==> src/rtl/fifo_pkg.sv <==
// Shared types and sizing helpers for the write-side FIFO serializer.
package fifo_pkg;

    typedef enum logic {
        IDLE = 1'b0,
        SEND = 1'b1
    } wser_state_t;

    // Beat counter width; RATIO is at least 2 so this is always >= 1.
    function automatic int beat_width(input int ratio);
        return (ratio > 2) ? $clog2(ratio) : 1;
    endfunction

endpackage

==> src/rtl/fifo_wr_serializer_sat_counter.sv <==
// Free-running event counter that sticks at its all-ones value instead of wrapping.
module sat_counter #(
    parameter int CW = 16
) (
    input  logic          clk,
    input  logic          rst_n,
    input  logic          inc,
    output logic [CW-1:0] q
);

    logic [CW-1:0] cnt_q, cnt_d;

    always_comb begin
        cnt_d = cnt_q;
        if (inc && (cnt_q != '1)) begin
            cnt_d = cnt_q + CW'(1);
        end
    end

    always_ff @(posedge clk or negedge rst_n) begin
        if (!rst_n) begin
            cnt_q <= '0;
        end else begin
            cnt_q <= cnt_d;
        end
    end

    assign q = cnt_q;

endmodule

==> src/rtl/fifo_wr_serializer.sv <==
// Splits wide upstream words into RATIO FIFO beats (LSB beat first) and keeps
// saturating statistics on pushes, full-stalls and completed frames.
module fifo_wr_serializer
    import fifo_pkg::*;
#(
    parameter int DW    = 2,
    parameter int RATIO = 4,
    parameter int CW    = 16
) (
    input  logic               wclk,
    input  logic               wrst,
    input  logic               s_valid,
    output logic               s_ready,
    input  logic [DW*RATIO-1:0] s_data,
    input  logic               s_last,
    input  logic               flush,
    output logic               fifo_wr,
    output logic [DW-1:0]      fifo_wdata,
    input  logic               fifo_wfull,
    output logic               busy,
    output logic [CW-1:0]      beats_pushed,
    output logic [CW-1:0]      stall_cycles,
    output logic [CW-1:0]      frames_sent
);

    localparam int BEAT_W = beat_width(RATIO);
    localparam int WW     = DW * RATIO;
    localparam logic [BEAT_W-1:0] LAST_BEAT = BEAT_W'(RATIO - 1);

    wser_state_t       state_q, state_d;
    logic [BEAT_W-1:0] beat_q, beat_d;
    logic [WW-1:0]     shreg_q, shreg_d;
    logic              last_q, last_d;

    logic push, accept, at_last;

    // Handshakes: a word transfers when s_valid && s_ready in the same cycle;
    // a beat transfers when fifo_wr && !fifo_wfull. Neither side waits on the other's valid.
    assign fifo_wr    = (state_q == SEND);
    assign busy       = (state_q == SEND);
    assign fifo_wdata = shreg_q[DW-1:0];
    assign push       = fifo_wr && !fifo_wfull;
    assign at_last    = (beat_q == LAST_BEAT);
    // Ready on the last pushed beat lets the next word follow without a bubble.
    assign s_ready    = !flush && ((state_q == IDLE) || (push && at_last));
    assign accept     = s_valid && s_ready;

    always_comb begin
        state_d = state_q;
        beat_d  = beat_q;
        shreg_d = shreg_q;
        last_d  = last_q;
        if (flush) begin
            state_d = IDLE;
            beat_d  = '0;
        end else begin
            case (state_q)
                IDLE: begin
                    if (accept) begin
                        state_d = SEND;
                        beat_d  = '0;
                        shreg_d = s_data;
                        last_d  = s_last;
                    end
                end
                SEND: begin
                    if (push) begin
                        if (!at_last) begin
                            shreg_d = shreg_q >> DW;
                            beat_d  = beat_q + BEAT_W'(1);
                        end else if (accept) begin
                            beat_d  = '0;
                            shreg_d = s_data;
                            last_d  = s_last;
                        end else begin
                            state_d = IDLE;
                            beat_d  = '0;
                        end
                    end
                end
                default: state_d = IDLE;
            endcase
        end
    end

    always_ff @(posedge wclk or negedge wrst) begin
        if (!wrst) begin
            state_q <= IDLE;
            beat_q  <= '0;
            shreg_q <= '0;
            last_q  <= 1'b0;
        end else begin
            state_q <= state_d;
            beat_q  <= beat_d;
            shreg_q <= shreg_d;
            last_q  <= last_d;
        end
    end

    sat_counter #(.CW(CW)) u_beats (
        .clk   (wclk),
        .rst_n (wrst),
        .inc   (push),
        .q     (beats_pushed)
    );

    sat_counter #(.CW(CW)) u_stalls (
        .clk   (wclk),
        .rst_n (wrst),
        .inc   (fifo_wr && fifo_wfull),
        .q     (stall_cycles)
    );

    // A flushed cycle may still push its beat, but it never completes a frame.
    sat_counter #(.CW(CW)) u_frames (
        .clk   (wclk),
        .rst_n (wrst),
        .inc   (push && at_last && last_q && !flush),
        .q     (frames_sent)
    );

endmodule

==> config.mk <==
export PLATFORM = ihp-sg13g2
export DESIGN_NAME = fifo_wr_serializer
export DESIGN_NICKNAME = d
export VERILOG_FILES = /design/src/rtl/fifo_pkg.sv /design/src/rtl/fifo_wr_serializer_sat_counter.sv /design/src/rtl/fifo_wr_serializer.sv
export SDC_FILE = /design/constraint.sdc
export NUM_CORES = 1
export LEC_CHECK = 0
export BUFFER_PORTS_ARGS = -buffer_cell sg13g2_buf_4
export CAP_MARGIN = 10
export CORE_UTILIZATION = 55
export DETAILED_ROUTE_END_ITERATION = 10
export PLACE_DENSITY = 0.83
export SLEW_MARGIN = 20
export SYNTH_ARGS = -nofsm -noshare
export SYNTH_HDL_FRONTEND = slang
export SYNTH_SLANG_ARGS = --single-unit
==> constraint.sdc <==
create_clock -name wclk -period 1.6 [get_ports wclk]
set_input_delay 0.24 -clock wclk [delete_from_list [all_inputs] [get_ports wclk]]
set_output_delay 0.24 -clock wclk [all_outputs]
set_load 0.1 [all_outputs]
==> ihp-sg13g2_excerpts/config.mk <==
# Some lines of ihp-sg13g2/config.mk
# The design's config.mk overrides what is set with ?=.
export DONT_USE_CELLS += \
sg13g2_lgcp_1 \
sg13g2_sighold \
sg13g2_slgcp_1 \
sg13g2_dfrbp_2
export IO_PLACER_V ?= Metal2
export IO_PLACER_H ?= Metal3
export MIN_ROUTING_LAYER    ?= Metal2
export MAX_ROUTING_LAYER    ?= Metal5
==> ihp-sg13g2_excerpts/tech.lef <==
# Some lines of ihp-sg13g2/lef/sg13g2_tech.lef
LAYER Metal1
  TYPE ROUTING ;
  DIRECTION HORIZONTAL ;
  PITCH 0.42 ;
  WIDTH 0.16 ;
END Metal1
LAYER Metal2
  TYPE ROUTING ;
  DIRECTION VERTICAL ;
  PITCH 0.48 ;
  WIDTH 0.20 ;
END Metal2
LAYER Metal3
  TYPE ROUTING ;
  DIRECTION HORIZONTAL ;
  PITCH 0.42 ;
  WIDTH 0.20 ;
END Metal3
LAYER Metal4
  TYPE ROUTING ;
  DIRECTION VERTICAL ;
  PITCH 0.48 ;
  WIDTH 0.20 ;
END Metal4
LAYER Metal5
  TYPE ROUTING ;
  DIRECTION HORIZONTAL ;
  PITCH 0.42 ;
  WIDTH 0.20 ;
END Metal5
# Some lines of ihp-sg13g2/lef/sg13g2_stdcell.lef
SITE CoreSite
  CLASS CORE ;
  SIZE 0.48 BY 3.78 ;
END CoreSite
==> ihp-sg13g2_excerpts/setRC.tcl <==
# Some lines of ihp-sg13g2/setRC.tcl
# kohm/um and pF/um, for estimates until the routed wires are extracted.
set_layer_rc -layer Metal2 -resistance 2.53519E-03 -capacitance 1.69121E-04
set_layer_rc -layer Metal3 -resistance 1.54329E-03 -capacitance 1.82832E-04
set_layer_rc -layer Metal4 -resistance 6.31424E-04 -capacitance 1.66454E-04
set_layer_rc -layer Metal5 -resistance 6.84051E-04 -capacitance 8.57431E-05
set_wire_rc -signal -resistance 2.07259E-03 -capacitance 1.73072E-04
set_wire_rc -clock -resistance 2.48603E-03 -capacitance 1.44812E-04
==> ihp-sg13g2_excerpts/cells.lib <==
/* Excerpt of the cell library that the flow read, with its values unchanged. It holds, for a
   selection of cell families, the type with the most instances after synthesis of run 1. It also
   covers part of the worst setup path after synthesis of run 1. Some of that path's arcs have their
   delay table, in full. Everything else is left out. */
/* ihp-sg13g2/lib/sg13g2_stdcell_typ_1p20V_25C.lib */
library (sg13g2_stdcell_typ_1p20V_25C) {
  delay_model : table_lookup;
  capacitive_load_unit (1,pf);
  leakage_power_unit : "1pW";
  time_unit : "1ns";
  voltage_unit : "1V";
  input_threshold_pct_fall : 50;
  input_threshold_pct_rise : 50;
  nom_temperature : 25;
  nom_voltage : 1.2;
  output_threshold_pct_fall : 50;
  output_threshold_pct_rise : 50;
  slew_lower_threshold_pct_fall : 20;
  slew_lower_threshold_pct_rise : 20;
  slew_upper_threshold_pct_fall : 80;
  slew_upper_threshold_pct_rise : 80;
  operating_conditions (sg13g2_stdcell_typ_1p20V_25C) {
    process : 1;
    temperature : 25;
    voltage : 1.2;
  }
  lu_table_template (TIMING_DELAY_7x7ds1) {
    variable_1 : input_net_transition;
    variable_2 : total_output_net_capacitance;
  }
  cell (sg13g2_a21oi_1) {
    area : 9.072;
    cell_leakage_power : 114.477;
    pin (Y) {
      direction : "output";
      function : "!((A1*A2)+B1)";
    }
    pin (A1) {
      direction : "input";
      capacitance : 0.00301392;
      rise_capacitance : 0.00298592;
      fall_capacitance : 0.00304192;
    }
    pin (A2) {
      direction : "input";
      capacitance : 0.00304949;
      rise_capacitance : 0.00309582;
      fall_capacitance : 0.00300316;
    }
    pin (B1) {
      direction : "input";
      capacitance : 0.00287829;
      rise_capacitance : 0.0029488;
      fall_capacitance : 0.00280779;
    }
  }
  cell (sg13g2_buf_8) {
    area : 23.5872;
    pin (X) {
      direction : "output";
      function : "A";
      timing () {
        related_pin : "A";
        timing_sense : positive_unate;
        timing_type : combinational;
        cell_fall (TIMING_DELAY_7x7ds1) {
          index_1 ("0.0186, 0.0966, 0.174, 0.3294, 0.6408, 1.263, 2.5074");
          index_2 ("0.001, 0.1872, 0.312, 0.5184, 0.864, 1.44, 2.4");
          values ( \
            "0.0630408, 0.128584, 0.164302, 0.222447, 0.319423, 0.480942, 0.749679", \
            "0.100198, 0.166951, 0.202729, 0.260967, 0.357986, 0.519298, 0.787991", \
            "0.124937, 0.193854, 0.229647, 0.287936, 0.384826, 0.546217, 0.814808", \
            "0.160674, 0.234479, 0.270332, 0.328381, 0.425315, 0.58644, 0.855168", \
            "0.209615, 0.292884, 0.329405, 0.386781, 0.483137, 0.643491, 0.912004", \
            "0.270826, 0.368124, 0.405768, 0.465241, 0.5607, 0.720198, 0.98756", \
            "0.347584, 0.465706, 0.509064, 0.569767, 0.666411, 0.82741, 1.09411" \
          );
        }
      }
    }
    pin (A) {
      direction : "input";
      capacitance : 0.00856578;
      rise_capacitance : 0.00870885;
      fall_capacitance : 0.00842272;
    }
  }
  cell (sg13g2_dfrbpq_1) {
    area : 48.9888;
    cell_leakage_power : 510.516;
    pin (Q) {
      direction : "output";
      function : "IQ";
      timing () {
        related_pin : "CLK";
        timing_sense : non_unate;
        timing_type : rising_edge;
        cell_fall (TIMING_DELAY_7x7ds1) {
          index_1 ("0.0186, 0.0966, 0.174, 0.3294, 0.6408, 1.263, 2.5074");
          index_2 ("0.001, 0.0234, 0.039, 0.0648, 0.108, 0.18, 0.3");
          values ( \
            "0.154285, 0.209118, 0.243731, 0.300859, 0.396453, 0.555453, 0.820278", \
            "0.191894, 0.246853, 0.281603, 0.338701, 0.434144, 0.593605, 0.857955", \
            "0.217177, 0.272107, 0.306819, 0.363899, 0.459339, 0.618299, 0.883161", \
            "0.253708, 0.308658, 0.343414, 0.400468, 0.495945, 0.654813, 0.919667", \
            "0.304544, 0.359502, 0.394272, 0.451322, 0.546755, 0.705678, 0.97054", \
            "0.373717, 0.428682, 0.463415, 0.520528, 0.615938, 0.774976, 1.03977", \
            "0.460282, 0.51517, 0.549932, 0.607023, 0.702482, 0.861511, 1.12629" \
          );
        }
      }
    }
    pin (CLK) {
      direction : "input";
      capacitance : 0.00276968;
      rise_capacitance : 0.00296935;
      fall_capacitance : 0.00253673;
    }
    pin (D) {
      direction : "input";
      capacitance : 0.00141962;
      rise_capacitance : 0.00140953;
      fall_capacitance : 0.00142972;
    }
    pin (RESET_B) {
      direction : "input";
      capacitance : 0.00508666;
      rise_capacitance : 0.00509659;
      fall_capacitance : 0.00507838;
    }
    ff (IQ,IQN) {
      clear : "RESET_B'";
      clocked_on : "CLK";
      next_state : "D";
    }
  }
  cell (sg13g2_nand2b_1) {
    area : 9.072;
    pin (Y) {
      direction : "output";
      function : "!(!A_N*B)";
      timing () {
        related_pin : "B";
        timing_sense : negative_unate;
        timing_type : combinational;
        cell_fall (TIMING_DELAY_7x7ds1) {
          index_1 ("0.0186, 0.0966, 0.174, 0.3294, 0.6408, 1.263, 2.5074");
          index_2 ("0.001, 0.0234, 0.039, 0.0648, 0.108, 0.18, 0.3");
          values ( \
            "0.0378554, 0.132506, 0.196462, 0.302053, 0.478916, 0.773413, 1.26427", \
            "0.0611691, 0.167966, 0.232847, 0.338875, 0.515902, 0.81089, 1.30158", \
            "0.0754259, 0.198831, 0.266945, 0.37446, 0.551809, 0.846785, 1.33795", \
            "0.0940075, 0.24977, 0.326231, 0.441276, 0.622631, 0.918241, 1.40941", \
            "0.118875, 0.329258, 0.423382, 0.556032, 0.754215, 1.0608, 1.55492", \
            "0.15409, 0.447406, 0.570418, 0.737968, 0.97323, 1.31611, 1.83709", \
            "0.205912, 0.609021, 0.783527, 1.00924, 1.31097, 1.72908, 2.32408" \
          );
        }
      }
    }
    pin (A_N) {
      direction : "input";
      capacitance : 0.00224218;
      rise_capacitance : 0.0022721;
      fall_capacitance : 0.00221226;
    }
    pin (B) {
      direction : "input";
      capacitance : 0.00302537;
      rise_capacitance : 0.00314371;
      fall_capacitance : 0.00290704;
    }
  }
  cell (sg13g2_o21ai_1) {
    area : 9.072;
    cell_leakage_power : 126.64;
    pin (Y) {
      direction : "output";
      function : "!((A1+A2)*B1)";
    }
    pin (A1) {
      direction : "input";
      capacitance : 0.00337155;
      rise_capacitance : 0.00346418;
      fall_capacitance : 0.00327892;
    }
    pin (A2) {
      direction : "input";
      capacitance : 0.0033406;
      rise_capacitance : 0.00352754;
      fall_capacitance : 0.00315366;
    }
    pin (B1) {
      direction : "input";
      capacitance : 0.00320963;
      rise_capacitance : 0.00329962;
      fall_capacitance : 0.00311964;
    }
  }
}
The excerpt's cells in the synthesized netlist of run 1
{"cell": "dfrbpq_1", "n": 60, "area_um2": 2939.3}
{"cell": "a21oi_1", "n": 26, "area_um2": 235.9}
{"cell": "o21ai_1", "n": 22, "area_um2": 199.6}
{"cell": "nand2b_1", "n": 7, "area_um2": 63.5}
{"cell": "buf_8", "n": 1, "area_um2": 23.6}
{"cell": "other types (24)", "n": 176, "area_um2": 1765.1}
{"cell": "all cells", "n": 292, "area_um2": 5227.0}

Cell delays on the worst setup path before layout of run 1
OpenSTA, ideal clock, no wires.
{"block": "synth_launch", "path_type": "reg-to-output", "launch_clock_arrival_ns": 0.0000}
{"cell": "dfrbpq_1", "arc": "CLK->Q", "edges": "rise->fall", "input_transition_ns": 0.0000, "fanout": 3, "load_pF": 0.1107, "arc_delay_ns": 0.3933}
{"cell": "buf_8", "arc": "A->X", "edges": "fall->fall", "input_transition_ns": 0.3392, "fanout": 10, "load_pF": 0.0278, "arc_delay_ns": 0.1729}
{"cell": "nand2_1", "arc": "A->Y", "edges": "fall->rise", "input_transition_ns": 0.0399, "fanout": 2, "load_pF": 0.0061, "arc_delay_ns": 0.0445}
{"cell": "nand2b_1", "arc": "B->Y", "edges": "rise->fall", "input_transition_ns": 0.0388, "fanout": 7, "load_pF": 0.0208, "arc_delay_ns": 0.1305}
{"cell": "buf_1", "arc": "A->X", "edges": "fall->fall", "input_transition_ns": 0.1308, "fanout": 10, "load_pF": 0.0324, "arc_delay_ns": 0.1717}
{"cell": "nor2_1", "arc": "B->Y", "edges": "fall->rise", "input_transition_ns": 0.1074, "fanout": 1, "load_pF": 0.1000, "arc_delay_ns": 0.6496}
{"block": "synth_path_end", "arrival_time_ns": 1.5625, "t_required_ns": 1.3600, "slack_ns": -0.2025}

==> results of run 1 <==
-- flip-flops by register name, indices dropped and copies added, names as in the netlist --
name / count
u_beats.q: 16
busy: 1
beat_q: 2
u_frames.q: 16
u_stalls.q: 16
last_q: 1
shreg_q: 8
-- final timing paths --
path	from	to	slack (ns)
min in group asynchronous	wrst	u_frames.q[15]	0.10
max reg2reg	busy	u_beats.q[9]	0.36
min reg2reg	u_stalls.q[11]	u_stalls.q[11]	0.29
max in group asynchronous	wrst	u_beats.q[12]	1.01
min	flush	busy	0.05
max	beat_q[0]	s_ready	0.19
-- per-stage QoR --
| stage | utilization | cells | worst slack [ns] | hold slack, ns |
|---|---|---|---|---|
| floorplan | - | 292 | 0.0541 | 0.268 |
| global route | 0.726 | 388 | 0.0805 | 0.0302 |
| CTS | 0.726 | 388 | 0.169 | 0.0482 |
| finish | 0.726 | 388 | 0.189 | 0.0549 |
| global placement | 0.681 | 367 | 0.309 | 0.283 |
| detailed placement | 0.681 | 367 | 0.277 | 0.284 |
-- layout by cell type, fill, tap and decap left out, drive strengths merged --
| cell | count |
|---|---|
| a21o | 2 |
| a22oi | 7 |
| nand2b | 7 |
| a21oi | 26 |
| nor4 | 11 |
| nand2 | 17 |
| mux2 | 7 |
| and2 | 14 |
| nor2 | 21 |
| nand4 | 12 |
| nand3 | 13 |
| inv | 22 |
| nor3 | 11 |
| xor2 | 14 |
| o21ai | 22 |
| or2 | 2 |
| nor2b | 3 |
| and3 | 3 |
| a221oi | 1 |
| buf | 100 |
| xnor2 | 9 |
| dfrbpq | 60 |
| or4 | 1 |
| nand3b | 1 |
| and4 | 2 |
-- routing by layer --
metal / part of all wire / track usage
Metal2: 0.55 / 0.196
Metal3: 0.44 / 0.118
Metal4: 0.0092 / 0
Metal5: 0 / 0
-- power groups by stage --
stage          clock network, mW  registers [mW]  logic, mW
4_1_cts                     1.20            2.34      0.936
2_1_floorplan                  0            2.79      0.216
3_3_place_gp                   0            2.36      0.920
6_report                    1.18            2.34      0.927
3_5_place_dp                   0            2.36      0.933
5_1_grt                     1.27            2.36      0.978
-- cell type report --
cell class / count / area [um^2]
Clock inverter: 4 / 21.8
Fill cell: 427 / 2510
Multi-Input combinational cell: 206 / 2120
Clock buffer: 17 / 392
Inverter: 18 / 98.0
Sequential cell: 60 / 2940
Timing Repair Buffer: 83 / 1090
-- critical path: cells and delay by family, from the launching register on --
family | cells | cell delay, ns
buffers and inverters | 1 | 0.17
flip-flops | 1 | 0.23
AND/OR/NAND/NOR | 3 | 0.43
-- cells by family after synthesis --
kind of cell / after synthesis / synth area share
xor gates and xnor gates: 23 / 0.0639
and+or+nand+nor: 118 / 0.211
DFF: 60 / 0.562
buffers and inverters: 26 / 0.0330
AOI/OAI and AO/OA: 58 / 0.105
muxes: 7 / 0.0243
==> results.yml, run 1 <==
outcome:
  status: "complete, but fails checks"
  failed_checks: "max-fanout violations"
critical_path:
  critPathKind: "reg -> out"
  crit_slowest_cell: "dfrbpq_1"
  worst_path_largest_cell_delay_ns: 0.23
  cp_cell_sequence: "nand2_1 > and2_1 > nor2_2 > buf_4"
  worstPathRequired_ns: 1.36
  crit_path_start_kind: "flop"
  crit_arrival_ns: 1.17
  reg2reg_depth: 4
  end_kind: "output port"
  cp_max_fo: 7
final_layout:
  layout-drive-gt1-share: 0.232
  fin_nets: 400
  fin_area_um2: 6660
  n_antenna_cell: 0
  area_delta_synth_final_pct: 27.3
timing:
  post-route-min-period_ns: 1.41
  slew_headroom: 0.868
  drv_fanout: 1
  period_share: 0.882
  hold_violations: 0
  worstMarginPinSlew_ns: 0.331
  final.setup.tns_ns: 0
  finalSetupViolCount: 0
  slew_viol_final: 0
  skew_ns: 0.00313
  rsz0062_at_grt: "no"
  max_freq_ghz: 0.709
clocking:
  cts_repair_resize_count: 0
  cts_htree_levels: 4
  clock_latency_ns: 0.33
  cts-root-buf: "buf_4"
  cts_buffers: 17
  cts_sinks: 60
  cts_tree: "done"
  path_clk_slew_ns: 0.03
  hold_buffers: 0
  clockBufferDepth: 2
  cts_setup_buffers: 0
drt:
  drt-metal2-wl_um: 5010
  drtIter0Drc: 135
  drc: 0
  routed_wl_um: 9060
  routed_via_density: 5.98
  wl_per_cell_um: 23.4
  vias: 2321
  wl_metal4_um: 83
  postRouteAntennaNets: 0
  metal3_length_um: 3970
  dr.pass1.iters: 4
synth:
  synthTopCellsByCount: "60 x dfrbpq_1, 26 x a21oi_1, 22 x o21ai_1"
  synth-warning-count: 1
  synth-seq-cells: 60
  yosysTopAreaCellShare: 0.562
  yosysMostFrequentCell: "dfrbpq_1"
  synth_cell_type_count: 29
  synth-main-ff-cell: "dfrbpq_1"
  syn_nets: 306
  syn_avg_cell_area_um2: 17.9
  ys_seq_area_frac: 0.562
  synth.area.top_cells: "dfrbpq_1 56%, a21oi_1 4.5%, xor2_1 3.9%"
  syn_area_um2: 5230
  syn-instance-count: 292
  yosysTopAreaCell: "dfrbpq_1"
power:
  power_frac_comb: 0.208
  p_clk_frac: 0.266
  p_per_area_nw_per_um2: 669
  power_switching_mw: 1.22
  p_seq_frac: 0.526
  internal-power_mw: 3.24
  swShare: 0.273
  power_leakage_nw: 203
  peakVddDrop_mv: 7.26
  finalPower_mw: 4.45
grt:
  grt_pass1_wl_um: 15000
  first_global_vias: 2495
  overflow: 0
  track_usage: 0.0762
  grt_max_degree: 17
  antenna_found_initial: 0
place:
  gp_congestion: 0.490
  placed_cell_area_um2: 6240
  hpwl_um: 7030
  io_buffers: 66
die:
  n_tap_cell: 0
  dieArea_um2: 17600
  die_width_um: 132
  ioPinCount: 67
  die_h_um: 132
  floorplan.initialDensity: 0.570
  rows: 25
  core-area_um2: 9160
run:
  maxCapViolCount: 0
hold_path:
  hold_class: "in -> reg"
  holdPathStages: 2
Note: power is estimated with default switching activity, not from simulation.
==> inputs of run 2 (changes only) <==
==> constraint.sdc (replaced) <==
create_clock -name wclk -period 1.6 [get_ports wclk]
set_input_delay 0.24 -clock wclk [delete_from_list [all_inputs] [get_ports wclk]]
set_output_delay 0.24 -clock wclk [all_outputs]
set_load 0.005 [all_outputs]
==> run 2 against run 1 <==
  * The flow still finishes with violations (max-fanout violations)
  * Non-clock buffer count unchanged
  * Largest cell class unchanged
  * Worst setup slack worse by 0.0093 ns
  * Via count up 0.90%
  * Critical path depth up 2
  * Critical endpoint unchanged
  * Utilization down 0.079 points
  * Clock-buffer cell count unchanged
  * Wire length up 3.8%
  * Fmax down 0.66%
  * Sequential cell count unchanged
  * Cell area down 0.11%
  * Clock power about the same
  * Combinational power down 56%
==> results.yml, run 2 (synthesis results as in run 1) <==
outcome:
  failed_checks: "max-fanout violations"
  status: "complete, but fails checks"
clocking:
  cts_setup_buffers: 0
  hold_buffers: 0
  cts_htree_levels: 4
  cts_repair_resize_count: 0
  clockBufferDepth: 2
  path_clk_slew_ns: 0.03
  cts_sinks: 60
  cts_tree: "done"
  cts-root-buf: "buf_4"
  clock_latency_ns: 0.33
  cts_buffers: 17
grt:
  grt_pass1_wl_um: 15100
  track_usage: 0.0775
  antenna_found_initial: 0
  grt_max_degree: 17
  overflow: 0
  first_global_vias: 2407
die:
  floorplan.initialDensity: 0.570
  core-area_um2: 9160
  n_tap_cell: 0
  rows: 25
  dieArea_um2: 17600
  ioPinCount: 67
  die_width_um: 132
  die_h_um: 132
drt:
  wl_per_cell_um: 24.2
  dr.pass1.iters: 4
  vias: 2342
  drtIter0Drc: 138
  postRouteAntennaNets: 0
  routed_via_density: 6.04
  drc: 0
  routed_wl_um: 9400
power:
  p_per_area_nw_per_um2: 590
  peakVddDrop_mv: 4.37
  finalPower_mw: 3.92
  power_leakage_nw: 205
critical_path:
  crit_arrival_ns: 1.18
  crit_path_start_kind: "flop"
  worstPathRequired_ns: 1.36
  end_kind: "output port"
  cp_max_fo: 8
  critPathKind: "reg -> out"
timing:
  holdWs_ns: 0.0530
  skew_ns: 0.00384
  worstMarginPinSlew_ns: 0.335
  slew_viol_final: 0
  final.setup.tns_ns: 0
  period_share: 0.888
  post-route-min-period_ns: 1.42
  fin_ws_ns: 0.180
  hold_violations: 0
  rsz0062_at_grt: "no"
  max_freq_ghz: 0.704
  finalSetupViolCount: 0
  slew_headroom: 0.866
  drv_fanout: 1
place:
  dpl_worst_slack_ns: 0.264
  gp_congestion: 0.503
  io_buffers: 66
  hpwl_um: 7380
final_layout:
  n_antenna_cell: 0
  multi_input_comb_area_um2: 2120
  nFillCells: 420
  mostFrequentLayoutCell: "buf_4"
  area_delta_synth_final_pct: 27.2
  final_cell_mix: "67 x buf_4, 60 x dfrbpq_1, 26 x a21oi_1"
  layout-drive-gt1-share: 0.224
  seq_area_um2: 2940
  fin_nets: 400
run:
  maxCapViolCount: 0
hold_path:
  hold_class: "in -> reg"
==> run 2: cell count changes in the layout (fill, tap and decap cells not counted) <==
| cell | change |
|---|---|
| buf_2 | -2 |
| nor2_1 | +1 |
| nor2_2 | -1 |
| buf_1 | +2 |
==> run 2: worst paths after layout <==
kind / endpoint / slack (ns) / depth (start not counted) / from
setup / recovery: s_ready / 0.18 / 6 / busy
hold / removal: busy / 0.05 / 2 / flush
setup reg to reg: u_frames.q[14] / 0.35 / 4 / busy
hold reg to reg: u_frames.q[9] / 0.29 / 1 / u_frames.q[9]
max in group asynchronous: beat_q[0] / 0.98 / 3 / wrst
min in group asynchronous: u_frames.q[7] / 0.29 / 2 / wrst
==> run 2: area by class of cell <==
| type | instances | area share |
|---|---|---|
| multi-input cells | 206 | 0.318 |
| clock inverters | 4 | 0.00328 |
| flip-flops and latches | 60 | 0.442 |
| repair buffers | 83 | 0.163 |
| inverters | 18 | 0.0147 |
| clock buffers | 17 | 0.0590 |
==> run 2: through the flow <==
| step | instances | util | cell area (um^2) |
|---|---|---|---|
| floorplan | 292 | - | 5230 |
| global placement | 367 | 0.680 | 6230 |
| detailed placement | 367 | 0.680 | 6230 |
| CTS | 388 | 0.726 | 6650 |
| global route | 388 | 0.726 | 6650 |
| finish | 388 | 0.726 | 6650 |
==> run 2: critical path, cell delays in order (launching register included) <==
cell	delay [ns]
dfrbpq_1	0.22
buf_1	0.17
nand2_1	0.10
nand2b_1	0.07
buf_1	0.15
nor2_1	0.06
buf_4	0.08
==> run 2: report_power, final <==
group	internal [mW]	switching, mW	total [mW]
Combinational	0.235	0.169	0.404
Sequential	2.23	0.111	2.34
Clock	0.759	0.413	1.17
==> run 2: layer usage <==
layer | track usage | routed length, um | vias up
Metal5 | 0 | 0 | -
Metal4 | 0 | 109 | 0
Metal3 | 0.113 | 3940 | 28
Metal2 | 0.209 | 5350 | 1048
Metal1 | - | - | 1266
==> inputs of run 3 (changes only) <==
- HOLD_SLACK_MARGIN: default -> 0.1
==> run 3 against run 2 <==
  * The flow still finishes with violations (max-fanout violations)
  * Clock-buffer cell count unchanged
  * Sequential power about the same
  * Global-route usage increased by 0.087 points
  * Fmax increased by 0.16%
  * Total power increased by 0.22%
  * Clock power about the same
  * Via count increased by 0.64%
  * Worst hold slack improved by 0.069 ns
  * Register-to-register slack about the same
  * Die area unchanged
  * Sequential share of layout area decreased by 0.64 points
  * Critical endpoint unchanged
  * Largest cell class unchanged
  * Highest routed layer unchanged
==> results.yml, run 3 (synthesis results as in run 1) <==
outcome:
  status: "complete, but fails checks"
  failed_checks: "max-fanout violations"
clocking:
  clock_latency_ns: 0.33
  cts_setup_buffers: 0
  cts_tree: "done"
  cts-root-buf: "buf_4"
  hold_buffers: 4
  path_clk_slew_ns: 0.03
  cts_repair_resize_count: 0
  cts_htree_levels: 4
  clockBufferDepth: 2
  cts_sinks: 60
  cts_buffers: 17
critical_path:
  reg2reg_depth: 4
  crit_arrival_ns: 1.18
  r2r_slack_ns: 0.35
  crit_path_start_kind: "flop"
  r2r-end: "u_frames.q[14]"
  worstPathRequired_ns: 1.36
  r2r_start: "busy"
  cp_max_fo: 8
  critPathKind: "reg -> out"
  end_kind: "output port"
timing:
  fin_ws_ns: 0.182
  skew_ns: 0.00314
  max_freq_ghz: 0.705
  rsz0062_at_grt: "no"
  slew_viol_final: 0
  post-route-min-period_ns: 1.42
  slew_headroom: 0.866
  hold_violations: 0
  drv_fanout: 1
  worstMarginPinSlew_ns: 0.336
  final.setup.tns_ns: 0
  period_share: 0.886
  holdWs_ns: 0.121
  finalSetupViolCount: 0
final_layout:
  layout-drive-gt1-share: 0.221
  fin_nets: 406
  n_antenna_cell: 0
  mostFrequentLayoutCell: "buf_4"
  area_delta_synth_final_pct: 29.1
  final_cell_mix: "67 x buf_4, 60 x dfrbpq_1, 26 x a21oi_1"
  nFillCells: 412
die:
  rows: 25
  floorplan.initialDensity: 0.570
  core-area_um2: 9160
  n_tap_cell: 0
  dieArea_um2: 17600
  die_h_um: 132
  ioPinCount: 67
  die_width_um: 132
grt:
  grt_max_degree: 17
  grt_pass1_wl_um: 15300
  antenna_found_initial: 0
  grt_use_metal2: 0.209
  grt_util_metal3: 0.116
  track_usage: 0.0783
  grt_most_used_layer: "Metal2"
  first_global_vias: 2430
  overflow: 0
  use_metal4: 0
hold_path:
  holdPathStages: 3
  hp-start: "fifo_wfull"
  min_to: "busy"
  hold_class: "in -> reg"
drt:
  routed_via_density: 5.98
  drc: 0
  wl_per_cell_um: 24.0
  dr.pass1.iters: 4
  routed_wl_um: 9450
  vias: 2357
  postRouteAntennaNets: 0
  drtIter0Drc: 132
place:
  io_buffers: 66
  hpwl_um: 7380
  gp_congestion: 0.503
  dpl_worst_slack_ns: 0.264
power:
  peakVddDrop_mv: 3.99
  finalPower_mw: 3.93
  p_per_area_nw_per_um2: 582
  power_leakage_nw: 201
run:
  maxCapViolCount: 0
==> run 3: cell count changes in the layout (fill, tap and decap cells not counted) <==
cell / previous run / this run
dlygate4sd3_1: 0 / 6
==> run 3: stage by stage <==
step	cells	cell area, um^2	util
global route	394	6750	0.736
detailed placement	367	6230	0.680
global placement	367	6230	0.680
floorplan	292	5230	-
finish	394	6750	0.736
CTS	392	6710	0.733
==> run 3: critical path: stages, from the launching register on <==
cell and delay, ns:
dfrbpq_1 0.22, buf_1 0.18, nand2_1 0.10, nand2b_1 0.07, buf_1 0.15, nor2_1 0.06, buf_4 0.08
==> run 3: final cells by class <==
type	count	area, um^2	area share
inverters	18	98.0	0.0145
flip-flops and latches	60	2940	0.436
clock inverters	4	21.8	0.00323
multi-input cells	206	2120	0.314
repair buffers	89	1180	0.175
clock buffers	17	392	0.0581
==> run 3: per-layer routing <==
metal | wire [um] | vias to the layer above
Metal5 | 0 | -
Metal4 | 141 | 0
Metal3 | 3930 | 28
Metal2 | 5380 | 1050
Metal1 | - | 1279
==> run 3: worst max-delay path by stage <==
stage | from | endpoint | slack, ns | cells past startpoint
3_5_place_dp | fifo_wfull | u_beats.q[9] | 0.26 | 5
3_3_place_gp | fifo_wfull | u_beats.q[9] | 0.32 | 5
4_1_cts | busy | s_ready | 0.18 | 6
5_1_grt | busy | s_ready | 0.05 | 6
2_1_floorplan | busy | u_beats.q[11] | 0.43 | 6
6_report | busy | s_ready | 0.18 | 6
==> run 3: power by group <==
part	switching (mW)	internal [mW]
clock network	0.412	0.759
registers	0.111	2.23
logic	0.171	0.243
